==> config.mk <==
export PLATFORM = asap7
export DESIGN_NAME = mux_arb_n
export DESIGN_NICKNAME = d
export VERILOG_FILES = /design/src/rtl/mux_pkg.sv /design/src/rtl/rr_pick.sv /design/src/rtl/mux_arb_n.sv
export SDC_FILE = /design/constraint.sdc
export NUM_CORES = 1
export LEC_CHECK = 0
export ABC_AREA = 1
export BUFFER_PORTS_ARGS = -buffer_cell BUFx4_ASAP7_75t_R
export CAP_MARGIN = 30
export CORE_UTILIZATION = 45
export CORNER = WC
export CTS_CLUSTER_DIAMETER = 20
export CTS_CLUSTER_SIZE = 12
export DETAILED_ROUTE_END_ITERATION = 16
export PLACE_DENSITY = 0.8
export SLEW_MARGIN = 20
export SYNTH_ARGS = -nofsm -noshare
export SYNTH_HDL_FRONTEND = slang
export SYNTH_SLANG_ARGS = --single-unit
==> constraint.sdc <==
# times in ps, capacitances in fF
create_clock -name clk -period 600 [get_ports clk]
set_input_delay 120 -clock clk [delete_from_list [all_inputs] [get_ports clk]]
set_output_delay 120 -clock clk [all_outputs]
set_load 10 [all_outputs]
==> src/rtl/mux_pkg.sv <==
// Shared definitions for the N-channel output selector and its round-robin picker.
package mux_pkg;

  // Selection mode as presented on the top-level mode pin
  typedef enum logic {
    MODE_FIXED = 1'b0,
    MODE_RR    = 1'b1
  } mode_e;

  // Largest channel count the selector is built for
  localparam int N_MAX = 16;

  // Increment a channel index and wrap from n-1 back to 0
  function automatic int wrap_inc(input int idx, input int n);
    return (idx + 1 >= n) ? 0 : idx + 1;
  endfunction

endpackage

==> src/rtl/rr_pick.sv <==
// Round-robin picker: first requesting channel at or above ptr, wrapping modulo N.
module rr_pick
  import mux_pkg::*;
#(
  parameter  int N     = 4,
  localparam int SEL_W = $clog2(N)
) (
  input  logic [N-1:0]     req,
  input  logic [SEL_W-1:0] ptr,
  output logic [SEL_W-1:0] grant,
  output logic             grant_ok
);

  logic [N-1:0]   mask;
  logic [2*N-1:0] req_dbl;
  logic           found;

  // Lower half keeps only channels at or above ptr; upper half is the full
  // request set, so a search from bit 0 naturally wraps past N-1
  always_comb begin
    mask = '0;
    for (int i = 0; i < N; i++) begin
      mask[i] = (i >= int'(ptr));
    end
    req_dbl = {req, req & mask};
  end

  // Lowest set bit of the doubled vector, folded back into 0..N-1
  always_comb begin
    grant    = '0;
    found    = 1'b0;
    grant_ok = |req;
    for (int i = 0; i < 2 * N; i++) begin
      if (!found && req_dbl[i]) begin
        found = 1'b1;
        grant = (i >= N) ? SEL_W'(i - N) : SEL_W'(i);
      end
    end
  end

endmodule

==> src/rtl/mux_arb_n.sv <==
// N-channel WIDTH-bit selector with a one-entry registered output and
// valid/ready handshakes; fixed-select or round-robin channel choice.
module mux_arb_n
  import mux_pkg::*;
#(
  parameter  int WIDTH = 32,
  parameter  int N     = 4,
  localparam int SEL_W = $clog2(N)
) (
  input  logic               clk,
  input  logic               reset,
  input  logic [N*WIDTH-1:0] in_data,
  input  logic [N-1:0]       in_valid,
  output logic [N-1:0]       in_ready,
  input  logic               mode,
  input  logic [SEL_W-1:0]   sel,
  output logic [WIDTH-1:0]   out_data,
  output logic [SEL_W-1:0]   out_chan,
  output logic               out_valid,
  input  logic               out_ready
);

  // A channel count outside 2..N_MAX builds a block that never grants
  localparam bit N_LEGAL = (N >= 2) && (N <= N_MAX);

  logic [SEL_W-1:0] ptr;
  logic [SEL_W-1:0] rr_grant;
  logic             rr_ok;
  logic             fix_ok;
  logic [SEL_W-1:0] grant;
  logic             grant_ok;
  logic             load_en;
  logic             xfer;
  logic [WIDTH-1:0] grant_data;
  logic [SEL_W-1:0] next_ptr;

  // Round-robin search; fixed mode never looks at its result
  rr_pick #(
    .N(N)
  ) u_pick (
    .req     (in_valid),
    .ptr     (ptr),
    .grant   (rr_grant),
    .grant_ok(rr_ok)
  );

  // Fixed select: a sel value with no matching channel is never ok
  always_comb begin
    fix_ok = 1'b0;
    for (int i = 0; i < N; i++) begin
      if (sel == SEL_W'(i)) begin
        fix_ok = in_valid[i];
      end
    end
  end

  // Mode mux, effective in the same cycle the mode pin changes
  always_comb begin
    if (mode_e'(mode) == MODE_RR) begin
      grant    = rr_grant;
      grant_ok = rr_ok;
    end else begin
      grant    = sel;
      grant_ok = fix_ok;
    end
    grant_ok = grant_ok & N_LEGAL;
  end

  // Ready goes to the granted channel only when the output register can
  // take a word; held low while reset is asserted
  always_comb begin
    load_en  = ~out_valid | out_ready;
    in_ready = '0;
    for (int i = 0; i < N; i++) begin
      in_ready[i] = load_en & grant_ok & ~reset & (grant == SEL_W'(i));
    end
    xfer = |in_ready;
  end

  // Pick the granted word and the pointer that follows it
  always_comb begin
    grant_data = '0;
    for (int i = 0; i < N; i++) begin
      if (grant == SEL_W'(i)) begin
        grant_data = in_data[i*WIDTH +: WIDTH];
      end
    end
    next_ptr = SEL_W'(wrap_inc(int'(grant), N));
  end

  // Output register and round-robin pointer; a consume without a new load
  // empties the register but leaves data and channel untouched
  always_ff @(posedge clk) begin
    if (reset) begin
      out_valid <= 1'b0;
      out_data  <= '0;
      out_chan  <= '0;
      ptr       <= '0;
    end else if (xfer) begin
      out_valid <= 1'b1;
      out_data  <= grant_data;
      out_chan  <= grant;
      if (mode_e'(mode) == MODE_RR) begin
        ptr <= next_ptr;
      end
    end else if (out_ready) begin
      out_valid <= 1'b0;
    end
  end

  // At most one producer is offered the port in any cycle
  a_ready_onehot: assert property (@(posedge clk) $onehot0(in_ready));

  // A stalled word stays put until the consumer takes it
  a_stall_stable: assert property (@(posedge clk) disable iff (reset)
    (out_valid && !out_ready) |=> (out_valid && $stable(out_data) && $stable(out_chan)));

endmodule
After elaboration in Yosys (flattened, before gate mapping)
Cells that the tools add are included.
{"block": "op_classes", "n_addsub": 1, "magnitude_cmp": 4, "eq_ne": 6, "muxes": 27, "bitwise_logic": 10, "n_reduce_logical": 20}
{"operator": "2-to-1 mux 32 bit", "count": 4}
{"operator": "2-to-1 mux 2 bit", "count": 8}
{"operator": "2-to-1 mux 1 bit", "count": 15}
{"operator": "== test 2 bit, second input constant", "count": 4}
{"operator": "OR reduction 4 bit", "count": 2}
{"operator": "logical AND 1 bit", "count": 7}
{"operator": "logical NOT 1 bit", "count": 7}
{"operator": "AND 1 bit", "count": 6}
{"operator": "AND 4 bit", "count": 1}
{"operator": "== test 2 x 1 -> 1 bit, second input constant", "count": 2}
{"operator": ">= comparator 1 x 2 -> 1 bit, first input constant", "count": 2}
{"operator": "logical NOT 2 bit", "count": 2}
{"operator": "adder 2 x 1 -> 3 bit, second input constant", "count": 1}
{"operator": ">= comparator 3 bit, second input constant", "count": 1}
{"operator": ">= comparator 2 bit, first input constant", "count": 1}
{"operator": "NOT 1 bit", "count": 2}
{"operator": "AND reduction 2 bit", "count": 1}
{"operator": "nonzero test 2 bit", "count": 1}
{"operator": "OR 1 bit", "count": 1}
{"block": "word_totals", "register_bits": 37, "in_bits": 138, "wordCells": 72}

Logic depth before layout (Yosys ltp)
Gate-level depths: netlist of the first run.
{"block": "logic_depth", "word_depth": 30, "mapped_depth": 11, "mapped_depth_nobuf": 9}

By module
From an unflattened synthesis of the first run, not the netlist that was laid out.
{"block": "unflattened", "hier_cells": 466, "hier_area_um2": 60.113}
{"mod": "mux_arb_n", "n_inst": 1, "cells_each": 450, "area_per_inst_um2": 58.655, "seq_area_each_um2": 10.789}
{"mod": "rr_pick", "n_inst": 1, "cells_each": 16, "area_per_inst_um2": 1.458, "seq_area_each_um2": 0.000}

Least setup slack after synthesis of the first run
No wires, ideal clock.
{"block": "synth_path", "path_type": "input to output", "from": "input port in_valid[0]", "to": "output port in_ready[0]", "arrival_ps": 448.9, "required_time_ps": 480.0, "path_slack_ps": 31.1, "stages": 8, "path_buffers": 2, "path_cell_list": "BUFx4f INVx1 OAI21x1 INVx1 AOI21x1 NAND2x2 BUFx3 NOR2x1"}
{"block": "synth_via", "elab_chain_cells": 26, "elab_cells_between_ends": 40}
{"element": "start: declaration", "line": "mux_arb_n.sv:13", "source": "input logic [N-1:0] in_valid,"}
{"element": "AND 4 bit", "line": "rr_pick.sv:25", "source": "req_dbl = {req, req & mask};"}
{"element": "2-to-1 mux 1 bit", "line": "rr_pick.sv:34", "source": "if (!found && req_dbl[i]) begin"}
{"element": "logical NOT 1 bit", "line": "rr_pick.sv:34"}
{"element": "logical AND 1 bit", "line": "rr_pick.sv:34"}
{"element": "2-to-1 mux 1 bit", "line": "rr_pick.sv:34"}
{"element": "logical NOT 1 bit", "line": "rr_pick.sv:34"}
{"element": "logical AND 1 bit", "line": "rr_pick.sv:34"}
{"element": "2-to-1 mux 1 bit", "line": "rr_pick.sv:34"}
{"element": "(+10 left out)"}
{"element": "logical AND 1 bit", "line": "rr_pick.sv:34"}
{"element": "2-to-1 mux 1 bit", "line": "rr_pick.sv:34"}
{"element": "logical NOT 1 bit", "line": "rr_pick.sv:34"}
{"element": "logical AND 1 bit", "line": "rr_pick.sv:34"}
{"element": "2-to-1 mux 2 bit", "line": "rr_pick.sv:34"}
{"element": "2-to-1 mux 2 bit", "line": "mux_arb_n.sv:59", "source": "if (mode_e'(mode) == MODE_RR) begin"}
{"element": "logical NOT 2 bit", "line": "mux_arb_n.sv:75", "source": "in_ready[i] = load_en & grant_ok & ~reset & (grant == SEL_W'(i));"}
{"element": "AND 1 bit (*)", "line": "mux_arb_n.sv:75"}
{"element": "end: declaration", "line": "mux_arb_n.sv:14", "source": "output logic [N-1:0] in_ready,"}
Mark *: on every way between the ends. The rest lies on a longest branch, timed or not.

Worst setup path in the final report of the first run
{"block": "layout_path", "from": "register ptr[1]", "to": "output port in_ready[2]"}
{"block": "layout_via", "elab_chain_cells": 27, "elab_cells_between_ends": 35}
{"element": "start: declaration", "line": "mux_arb_n.sv:26", "source": "logic [SEL_W-1:0] ptr;"}
{"element": "start signal: assignment", "line": "mux_arb_n.sv:104", "source": "ptr <= next_ptr;"}
{"element": ">= comparator 1 x 2 -> 1 bit", "line": "rr_pick.sv:23", "source": "mask[i] = (i >= int'(ptr));"}
{"element": "AND 4 bit (*)", "line": "rr_pick.sv:25"}
{"element": "2-to-1 mux 1 bit", "line": "rr_pick.sv:34"}
{"element": "logical NOT 1 bit", "line": "rr_pick.sv:34"}
{"element": "logical AND 1 bit", "line": "rr_pick.sv:34"}
{"element": "2-to-1 mux 1 bit", "line": "rr_pick.sv:34"}
{"element": "logical NOT 1 bit", "line": "rr_pick.sv:34"}
{"element": "logical AND 1 bit", "line": "rr_pick.sv:34"}
{"element": "(+11 left out)"}
{"element": "logical AND 1 bit", "line": "rr_pick.sv:34"}
{"element": "2-to-1 mux 1 bit", "line": "rr_pick.sv:34"}
{"element": "logical NOT 1 bit", "line": "rr_pick.sv:34"}
{"element": "logical AND 1 bit", "line": "rr_pick.sv:34"}
{"element": "2-to-1 mux 2 bit (*)", "line": "rr_pick.sv:34"}
{"element": "2-to-1 mux 2 bit (*)", "line": "mux_arb_n.sv:59"}
{"element": "== test 2 bit (*)", "line": "mux_arb_n.sv:75"}
{"element": "AND 1 bit (*)", "line": "mux_arb_n.sv:75"}
Marked as above.

==> run_results.csv, run 1 <==
group,metric,value,unit
run_status,outcome,"complete, no violations",
critical_path,reg2regPathDepth,10,
critical_path,critPathKind,"reg -> out",
final_layout,regArea,10.8,µm²
critical_path,r2r_start,"ptr[1]",
floorplanning,die_w,12.2,µm
clock_tree,clk_pin_slew_worst_paths,58,ps
floorplanning,initial_utilization,0.460,
yosys,synth_top_cell_by_area,"DFFHQNx1",
clock_tree,clock_tree.root_cell,"BUFx2",
min_path,hp-class,"in -> reg",
critical_path,ff2ff_setup_slack,87,ps
final_layout,multi_input_area,29.5,µm²
critical_path,crit_slowest_cell,"DFFHQNx2",
drt,drt-wirelength-per-cell,1.87,µm
final_layout,final_cells,677,
power,sequentialPowerShare,0.305,
clock_tree,insertion_delay,78,ps
power,p_leak,825,nW
yosys,synth_comb_area_leader,"compound AO/OA/AOI/OAI gates",
critical_path,crit_path_end_kind,"output pin",
power,p_int,0.133,mW
floorplanning,io-pin-count,177,
sta,finalSetupViolations,0,
yosys,syn-num-nets,566,
sta,drv_slew,0,
placed_design,io_buffer_count,176,
critical_path,setup.worst_path.start,"ptr[1]",
critical_path,critPathMaxStageDelay,121,ps
min_path,min_from,"in_data[32]",
sta,final.setup.tns,0,ps
sta,setup_ws,22.0,ps
critical_path,worst_setup_path_start_kind,"flip-flop",
yosys,async_flop_share,0,
power,power_frac_comb,0.523,
yosys,synthMostInstantiatedCell,"INVx1",
grt,grt_pass1_wl,2050,µm
drt,wirelength,1260,µm
final_layout,nets,740,
yosys,synthTopCellsByArea,"DFFHQNx1 (23%), AOI21x1 (16%), AND3x1 (11%)",
final_layout,antenna_cells,0,
critical_path,path_cells,"BUFx2, NOR2x1, OAI21x1, NOR2x1, OAI21x1, NAND2x1, NOR2x1, BUFx4",
clock_tree,clock_path_buffers,2,
power,ir_worst_vdd,0.00138,V
sta,fin_hold_ws,76.4,ps
sta,worst_slew_pin_slew,218,ps
power,power_density,3370,nW/µm²
grt,track_usage,0.105,
drt,drtAntennaViolNets,0,
clock_tree,cts_htree_levels,2,
floorplanning,core_area,101,µm²
yosys,synth_seq_cells,37,
critical_path,crit_fanout,5,
drt,drc_errors,0,
floorplanning,die-height,12.2,µm
drt,drt_pass1_iterations,3,
drt,vias_per_cell,6.36,
placed_design,dp_slack,28.2,ps
power,p_sw_frac,0.402,
power,finalPower,0.224,mW
power,power.net_switching,0.0902,mW
min_path,hold_depth,3,
critical_path,cp.required,480,ps
grt,grt_remaining_overflow,0,
yosys,yosys.area_share.simple,0.310,
yosys,synth_flop_cell,"DFFHQNx1",
yosys,synthCells,428,
yosys,netlist.area_leader.share,0.232,
final_layout,area_growth,43.2,%
placed_design,dp_hpwl,1040,µm
yosys,synth-adder-area-share,0,
yosys,synthesis.area,46.4,µm²
power,clock_power_share,0.172,
grt,grt_max_degree,50,
yosys,ys_seq_area_frac,0.232,
floorplanning,rows,37,
critical_path,cpMostUsedCell,"NOR2x1",
placed_design,placed_cells,661,
sta,fmaxAchievable,1.73,GHz
clock_tree,cts_made_buffers,5,
yosys,yosys_warnings,1,
sta,finalCritPeriodShare,0.963,
run,drv_cap,0,
floorplanning,dieArea,148,µm²
sta,hold_viol,0,
yosys,synth-compound-area-share,0.325,
critical_path,arrival,458,ps
grt,grt_pass1_vias,4392,
sta,min_period,578,ps
yosys,synth_cell_types,24,
yosys,synth-xor-area-share,0,
final_layout,fillers,598,
final_layout,layout-drive-gt1-share,0.367,
clock_tree,cts_tree,"built",
drt,drt_iter0_markers,72,
sta,max_slew_margin,0.318,
sta,rsz0062_at_grt,"false",
yosys,synthTopCellsByCount,"INVx1 (76), AOI21x1 (64), AND3x1 (56)",
yosys,syn_area_per_cell,0.108,µm²
clock_tree,cts_sinks,37,
drt,vias,4308,
placed_design,gp_congestion,0.539,
sta,fin_worst_skew,4.89,ps
[worst max-delay path, delay by kind of cell, from the launching register on]
| kind | cells | cell delay [ps] |
|---|---|---|
| flip-flops | 1 | 121 |
| AND/OR/NAND/NOR | 4 | 103 |
| AO/OA/AOI/OAI | 2 | 47 |
| buffers and inverters | 2 | 106 |
[power by group through the flow]
stage	registers (mW)	logic, mW	clock network (mW)
after floorplan	0.0701	0.0822	0
after global placement	0.0709	0.115	0
after detailed placement	0.0710	0.116	0
after CTS	0.0685	0.117	0.0391
after global routing	0.0689	0.122	0.0406
final	0.0684	0.117	0.0386
[state kept, by name, indices dropped and copies added, names as in the netlist]
name,cells
out_chan,2
ptr,2
out_data,32
out_valid,1
[layout make-up]
type | count | share of cell area
Clock buffer | 8 | 0.0127
Inverter | 80 | 0.0537
Timing Repair Buffer | 198 | 0.295
Tap cell | 74 | 0.0325
Multi-Input combinational cell | 280 | 0.443
Sequential cell | 37 | 0.163
[path summary, 6_finish.rpt]
kind                       end
setup / recovery   in_ready[2]
hold / removal     out_data[0]
setup reg to reg  out_data[15]
hold reg to reg    out_data[6]
[layout by cell type (no fill, tap or decap)]
cell,n
BUFx4,176
INVx1,76
AOI21x1,64
AND3x1,56
NOR2x1,43
DFFHQNx1,36
AO21x1,31
BUFx2,26
OAI21x1,25
NAND2x1,19
NOR3x1,16
OAI22x1,7
NAND3x1,4
OA21x2,4
INVx2,3
AND2x2,3
AOI211x1,2
OR3x1,2
NAND2x2,2
BUFx10,2
AND2x4,1
INVx3,1
AOI221x1,1
BUFx3,1
BUFx5,1
DFFHQNx2,1
[metal layers]
layer,share of wire,GRT usage,vias up,wire (µm)
M1,-,-,1743,-
M4,0.10,0.0322,116,127
M6,0,0,0,0
M2,0.35,0.224,2156,443
M3,0.46,0.210,293,584
M7,0,0,-,0
M5,0.086,0.0509,0,109
[what timing repair did]
action | in CTS | in global routing
hold buffers | 0 | 0
setup buffers | 2 | 6
resized for setup | 1 | 0
pin swaps | 0 | 3
setup endpoints to repair | 1 | 2
[kinds of logic after synthesis]
logic type      after synthesis
compound gates              134
flops                        37
buf+inv                     111
simple gates                146
[metrics by stage]
| step | instance area [µm²] | util |
|---|---|---|
| 2_1_floorplan | 46.4 | - |
| 3_3_place_gp | 65.0 | 0.645 |
| 3_5_place_dp | 65.0 | 0.645 |
| 4_1_cts | 66.0 | 0.655 |
| 5_1_grt | 66.5 | 0.659 |
| 6_report | 66.5 | 0.659 |
Note: power is estimated with default switching activity, not from simulation.
==> run 2: changes to the inputs <==
--- a/config.mk
+++ b/config.mk
@@ -8,12 +8,12 @@
 export ABC_AREA = 1
 export BUFFER_PORTS_ARGS = -buffer_cell BUFx4_ASAP7_75t_R
 export CAP_MARGIN = 30
-export CORE_UTILIZATION = 45
+export CORE_UTILIZATION = 49
 export CORNER = WC
 export CTS_CLUSTER_DIAMETER = 20
 export CTS_CLUSTER_SIZE = 12
 export DETAILED_ROUTE_END_ITERATION = 16
-export PLACE_DENSITY = 0.8
+export PLACE_DENSITY = 0.85
 export SLEW_MARGIN = 20
 export SYNTH_ARGS = -nofsm -noshare
 export SYNTH_HDL_FRONTEND = slang
==> run_results.csv, run 2 (synthesis results as in run 1) <==
group,metric,value,unit
final_layout,area_growth,43.0,%
critical_path,timing.rr.end,"out_data[30]",
placed_design,io_buffer_count,176,
power,power_density,3380,nW/µm²
min_path,hp-class,"in -> reg",
clock_tree,cts_made_buffers,5,
grt,grt_pass1_wl,2060,µm
clock_tree,cts_htree_levels,2,
critical_path,r2r_start,"ptr[1]",
critical_path,arrival,463,ps
final_layout,reg_top3,"out_data (32), out_chan (2), ptr (2)",
floorplanning,dieArea,138,µm²
critical_path,crit_fanout,6,
power,p_leak,825,nW
drt,vias,4356,
clock_tree,clock_path_buffers,2,
final_layout,antenna_cells,0,
sta,final.setup.tns,0,ps
final_layout,layout-drive-gt1-share,0.367,
final_layout,nets,740,
critical_path,worst_setup_path_start_kind,"flip-flop",
sta,min_period,583,ps
floorplanning,core_area,91.3,µm²
drt,drt_iter0_markers,101,
floorplanning,io-pin-count,177,
critical_path,cp.required,480,ps
placed_design,gp_congestion,0.547,
sta,drv_slew,0,
final_layout,fillers,534,
grt,grt_remaining_overflow,0,
power,ir_worst_vdd,0.00133,V
final_layout,final_cell_mix,"BUFx4 (175), INVx1 (76), AOI21x1 (64)",
drt,wirelength,1300,µm
placed_design,place_area,64.9,µm²
final_layout,fin_area,66.4,µm²
final_layout,final_common_cell,"BUFx4",
floorplanning,die_w,11.7,µm
sta,finalSetupViolations,0,
critical_path,ff2ff_setup_slack,66,ps
clock_tree,cts_sinks,37,
grt,track_usage,0.117,
run,drv_cap,0,
floorplanning,initial_utilization,0.508,
grt,grt_max_degree,36,
placed_design,dp_hpwl,1060,µm
sta,max_slew_margin,0.298,
run_status,outcome,"complete, no violations",
floorplanning,die-height,11.7,µm
critical_path,critPathKind,"reg -> out",
final_layout,regArea,10.8,µm²
drt,wl_m4,147,µm
drt,drt-wirelength-per-cell,1.93,µm
drt,drt_pass1_iterations,4,
final_layout,largest_reg_flops,32,
final_layout,regMostFlops,"out_data",
sta,finalCritPeriodShare,0.971,
critical_path,crit_path_end_kind,"output pin",
final_layout,multi_input_area,29.5,µm²
sta,worst_slew_pin_slew,225,ps
clock_tree,clock_tree.root_cell,"BUFx2",
sta,rsz0062_at_grt,"false",
drt,vias_per_cell,6.47,
drt,wl_m2,423,µm
grt,grt_pass1_vias,4388,
critical_path,setup.worst_path.start,"ptr[1]",
sta,hold_viol,0,
drt,drtAntennaViolNets,0,
clock_tree,insertion_delay,81,ps
drt,wl_m3,618,µm
power,finalPower,0.224,mW
critical_path,reg2regPathDepth,10,
drt,drc_errors,0,
clock_tree,clk_pin_slew_worst_paths,59,ps
clock_tree,cts_tree,"built",
sta,fin_worst_skew,9.80,ps
clock_tree,holdBufCountCts,0,
critical_path,cp-endpoint,"in_ready[2]",
sta,fmaxAchievable,1.72,GHz
floorplanning,rows,35,
==> run 2: cell count changes in the layout (fill, tap and decap cells not counted) <==
cell    change
BUFx6f      +1
BUFx2       +1
BUFx5       -1
BUFx4       -1
==> run 2: power breakdown <==
group	leakage (nW)	total, mW	switching, mW	internal [mW]
sequential	103	0.0684	0.00311	0.0652
clock	14.1	0.0381	0.0193	0.0188
combinational	708	0.118	0.0680	0.0491
==> run 2: worst min-delay path by stage <==
stage	from	to	cells past startpoint
after floorplan	out_data[15]	out_data[15]	2
after global placement	out_data[14]	out_data[14]	2
after detailed placement	out_data[3]	out_data[3]	2
after CTS	in_data[19]	out_data[19]	3
after global routing	in_data[32]	out_data[0]	3
final	in_data[19]	out_data[19]	3
==> run 2: timing repair <==
item                                    4_1_cts  5_1_grt
endpoints found under the setup margin        1        2
pin swaps                                     1        2
endpoints found under the hold margin         0        0
setup buffers                                 4        3
resized for setup                             1        2
==> run 2: final cells by class <==
class	instances	area share
Timing Repair Buffer	198	0.296
Clock buffer	8	0.0127
Tap cell	70	0.0308
Sequential cell	37	0.163
Multi-Input combinational cell	280	0.444
Inverter	80	0.0538
==> run 2: through the flow <==
step | util | instances | hold WS, ps | setup slack [ps]
after floorplan | - | 428 | 95.1 | 31.1
after global placement | 0.711 | 658 | 97.5 | 41.3
after detailed placement | 0.711 | 658 | 97.7 | 32.4
after CTS | 0.724 | 670 | 75.4 | 2.11
after global routing | 0.727 | 673 | 70.5 | 1.34
final | 0.727 | 673 | 75.7 | 17.3
==> run 2: worst max-delay path: stages, from the launching register on <==
cell	delay, ps
DFFHQNx2	126
BUFx2	46
NOR2x1	21
OAI21x1	18
NOR2x1	21
OAI21x1	33
NAND2x1	37
NOR2x1	32
BUFx6f	46
==> run 2: layer usage <==
| metal | global-route usage | part of all wire | vias up |
|---|---|---|---|
| M3 | 0.242 | 0.47 | 318 |
| M7 | 0 | 0 | - |
| M5 | 0.0514 | 0.085 | 0 |
| M1 | - | - | 1743 |
| M6 | 0 | 0 | 0 |
| M2 | 0.242 | 0.32 | 2180 |
| M4 | 0.0338 | 0.11 | 115 |
==> run 3: changes to the inputs <==
==> constraint.sdc (replaced) <==
# times in ps, capacitances in fF
create_clock -name clk -period 600 [get_ports clk]
set_input_delay 90 -clock clk [delete_from_list [all_inputs] [get_ports clk]]
set_output_delay 90 -clock clk [all_outputs]
set_load 10 [all_outputs]
==> run_results.csv, run 3 (synthesis results as in run 1) <==
group,metric,value,unit
final_layout,fillers,519,
final_layout,reg_top3,"out_data (32), out_chan (2), ptr (2)",
grt,grt_remaining_overflow,0,
clock_tree,insertion_delay,79,ps
sta,rsz0062_at_grt,"false",
clock_tree,clk_pin_slew_worst_paths,60,ps
drt,drt_pass1_iterations,3,
floorplanning,dieArea,138,µm²
sta,max_slew_margin,0.276,
clock_tree,holdBufCountCts,0,
power,p_leak,819,nW
clock_tree,cts_tree,"built",
grt,grt_max_degree,36,
final_layout,layout-drive-gt1-share,0.368,
sta,final.setup.tns,0,ps
floorplanning,initial_utilization,0.508,
floorplanning,rows,35,
sta,finalSetupViolations,0,
clock_tree,clock_tree.root_cell,"BUFx2",
placed_design,gp_congestion,0.542,
placed_design,io_buffer_count,176,
floorplanning,io-pin-count,177,
grt,track_usage,0.116,
critical_path,worst_setup_path_start_kind,"flip-flop",
drt,vias_per_cell,6.56,
floorplanning,die_w,11.7,µm
critical_path,arrival,485,ps
critical_path,critPathMaxStageDelay,126,ps
final_layout,antenna_cells,0,
min_path,hp-class,"in -> reg",
run,drv_cap,0,
floorplanning,die-height,11.7,µm
placed_design,placed_cells,658,
final_layout,final_cell_mix,"BUFx4 (175), INVx1 (76), AOI21x1 (64)",
final_layout,final_common_cell,"BUFx4",
clock_tree,clock_path_buffers,2,
run_status,outcome,"complete, no violations",
sta,drv_slew,0,
drt,wirelength,1300,µm
final_layout,nets,741,
critical_path,path_cells,"BUFx2, NOR2x1, OAI21x1, NOR2x1, OAI21x1, NAND2x2, NOR2x1, BUFx4f",
final_layout,multi_input_area,29.5,µm²
sta,setup_ws,24.9,ps
drt,vias,4423,
grt,grt_pass1_wl,2050,µm
placed_design,dp_slack,60.5,ps
clock_tree,cts_made_buffers,5,
critical_path,crit_family,"simple AND/OR/NAND/NOR gates",
drt,drt-wirelength-per-cell,1.93,µm
critical_path,cp.required,510,ps
critical_path,crit_fanout,6,
sta,hold_viol,0,
sta,fin_worst_skew,9.34,ps
clock_tree,cts_htree_levels,2,
final_layout,regArea,10.8,µm²
critical_path,cpMostUsedCell,"NOR2x1",
sta,min_period,575,ps
final_layout,regMostFlops,"out_data",
critical_path,cp.buffers_inverters,2,
critical_path,critPathKind,"reg -> out",
floorplanning,core_area,91.3,µm²
drt,drtAntennaViolNets,0,
sta,fmaxAchievable,1.74,GHz
drt,drt_iter0_markers,108,
power,ir_worst_vdd,0.00133,V
final_layout,area_growth,42.6,%
drt,drc_errors,0,
critical_path,crit_path_end_kind,"output pin",
final_layout,largest_reg_flops,32,
final_layout,final_cells,674,
clock_tree,cts_sinks,37,
sta,finalCritPeriodShare,0.959,
critical_path,crit_slowest_cell,"DFFHQNx2",
sta,worst_slew_pin_slew,232,ps
placed_design,dp_hpwl,1060,µm
grt,grt_pass1_vias,4436,
power,power_density,3280,nW/µm²
sta,fin_hold_ws,45.0,ps
## run 3: changes by cell type in the layout (fill, tap and decap cells not counted), sizes merged
cell	before	now
INV	80	81
## run 3: what timing repair did
item,4_1_cts,5_1_grt
gates resized for setup,1,1
setup buffers,0,8
endpoints found under the setup margin,1,2
pin swaps,0,4
gates cloned,0,0
## run 3: power by group
group | total (mW) | switching [mW] | internal [mW]
clock network | 0.0309 | 0.0201 | 0.0109
logic | 0.118 | 0.0677 | 0.0491
registers | 0.0686 | 0.00325 | 0.0652
## run 3: stage by stage
| step | utilization | instance area [µm²] | power, mW |
|---|---|---|---|
| after global placement | 0.711 | 65.0 | 0.186 |
| after detailed placement | 0.711 | 65.0 | 0.188 |
| after global routing | 0.725 | 66.2 | 0.224 |
| after CTS | 0.718 | 65.6 | 0.216 |
| final | 0.725 | 66.2 | 0.217 |
| after floorplan | - | 46.4 | 0.152 |
## run 3: final cells by class
| cell class | count | area share |
|---|---|---|
| inverters | 80 | 0.0540 |
| repair buffers | 199 | 0.297 |
| clock buffers | 7 | 0.00837 |
| flip-flops and latches | 37 | 0.163 |
| well taps | 70 | 0.0308 |
| clock inverters | 1 | 0.00110 |
| multi-input cells | 280 | 0.445 |
## run 3: worst paths after layout
path | from | to | slack [ps] | cells after the start
max | ptr[1] | in_ready[3] | 25 | 8
min | in_data[21] | out_data[21] | 45 | 3
max reg2reg | ptr[1] | out_data[25] | 77 | 9
min reg2reg | out_data[3] | out_data[3] | 98 | 2
## run 3: per-layer routing
metal / wire (µm) / track usage / vias up
M4: 150 / 0.0332 / 119
M2: 432 / 0.248 / 2230
M7: 0 / 0 / -
M3: 592 / 0.227 / 329
M6: 0 / 0 / 0
M1: - / - / 1745
M5: 124 / 0.0606 / 0
## run 3: worst register-to-register path, delay by kind of cell, from the launching register on
family / cells / stage delay [ps]
and+or+nand+nor: 4 / 142
AOI/OAI and AO/OA: 3 / 88
DFF: 1 / 116
buffers and inverters: 2 / 162
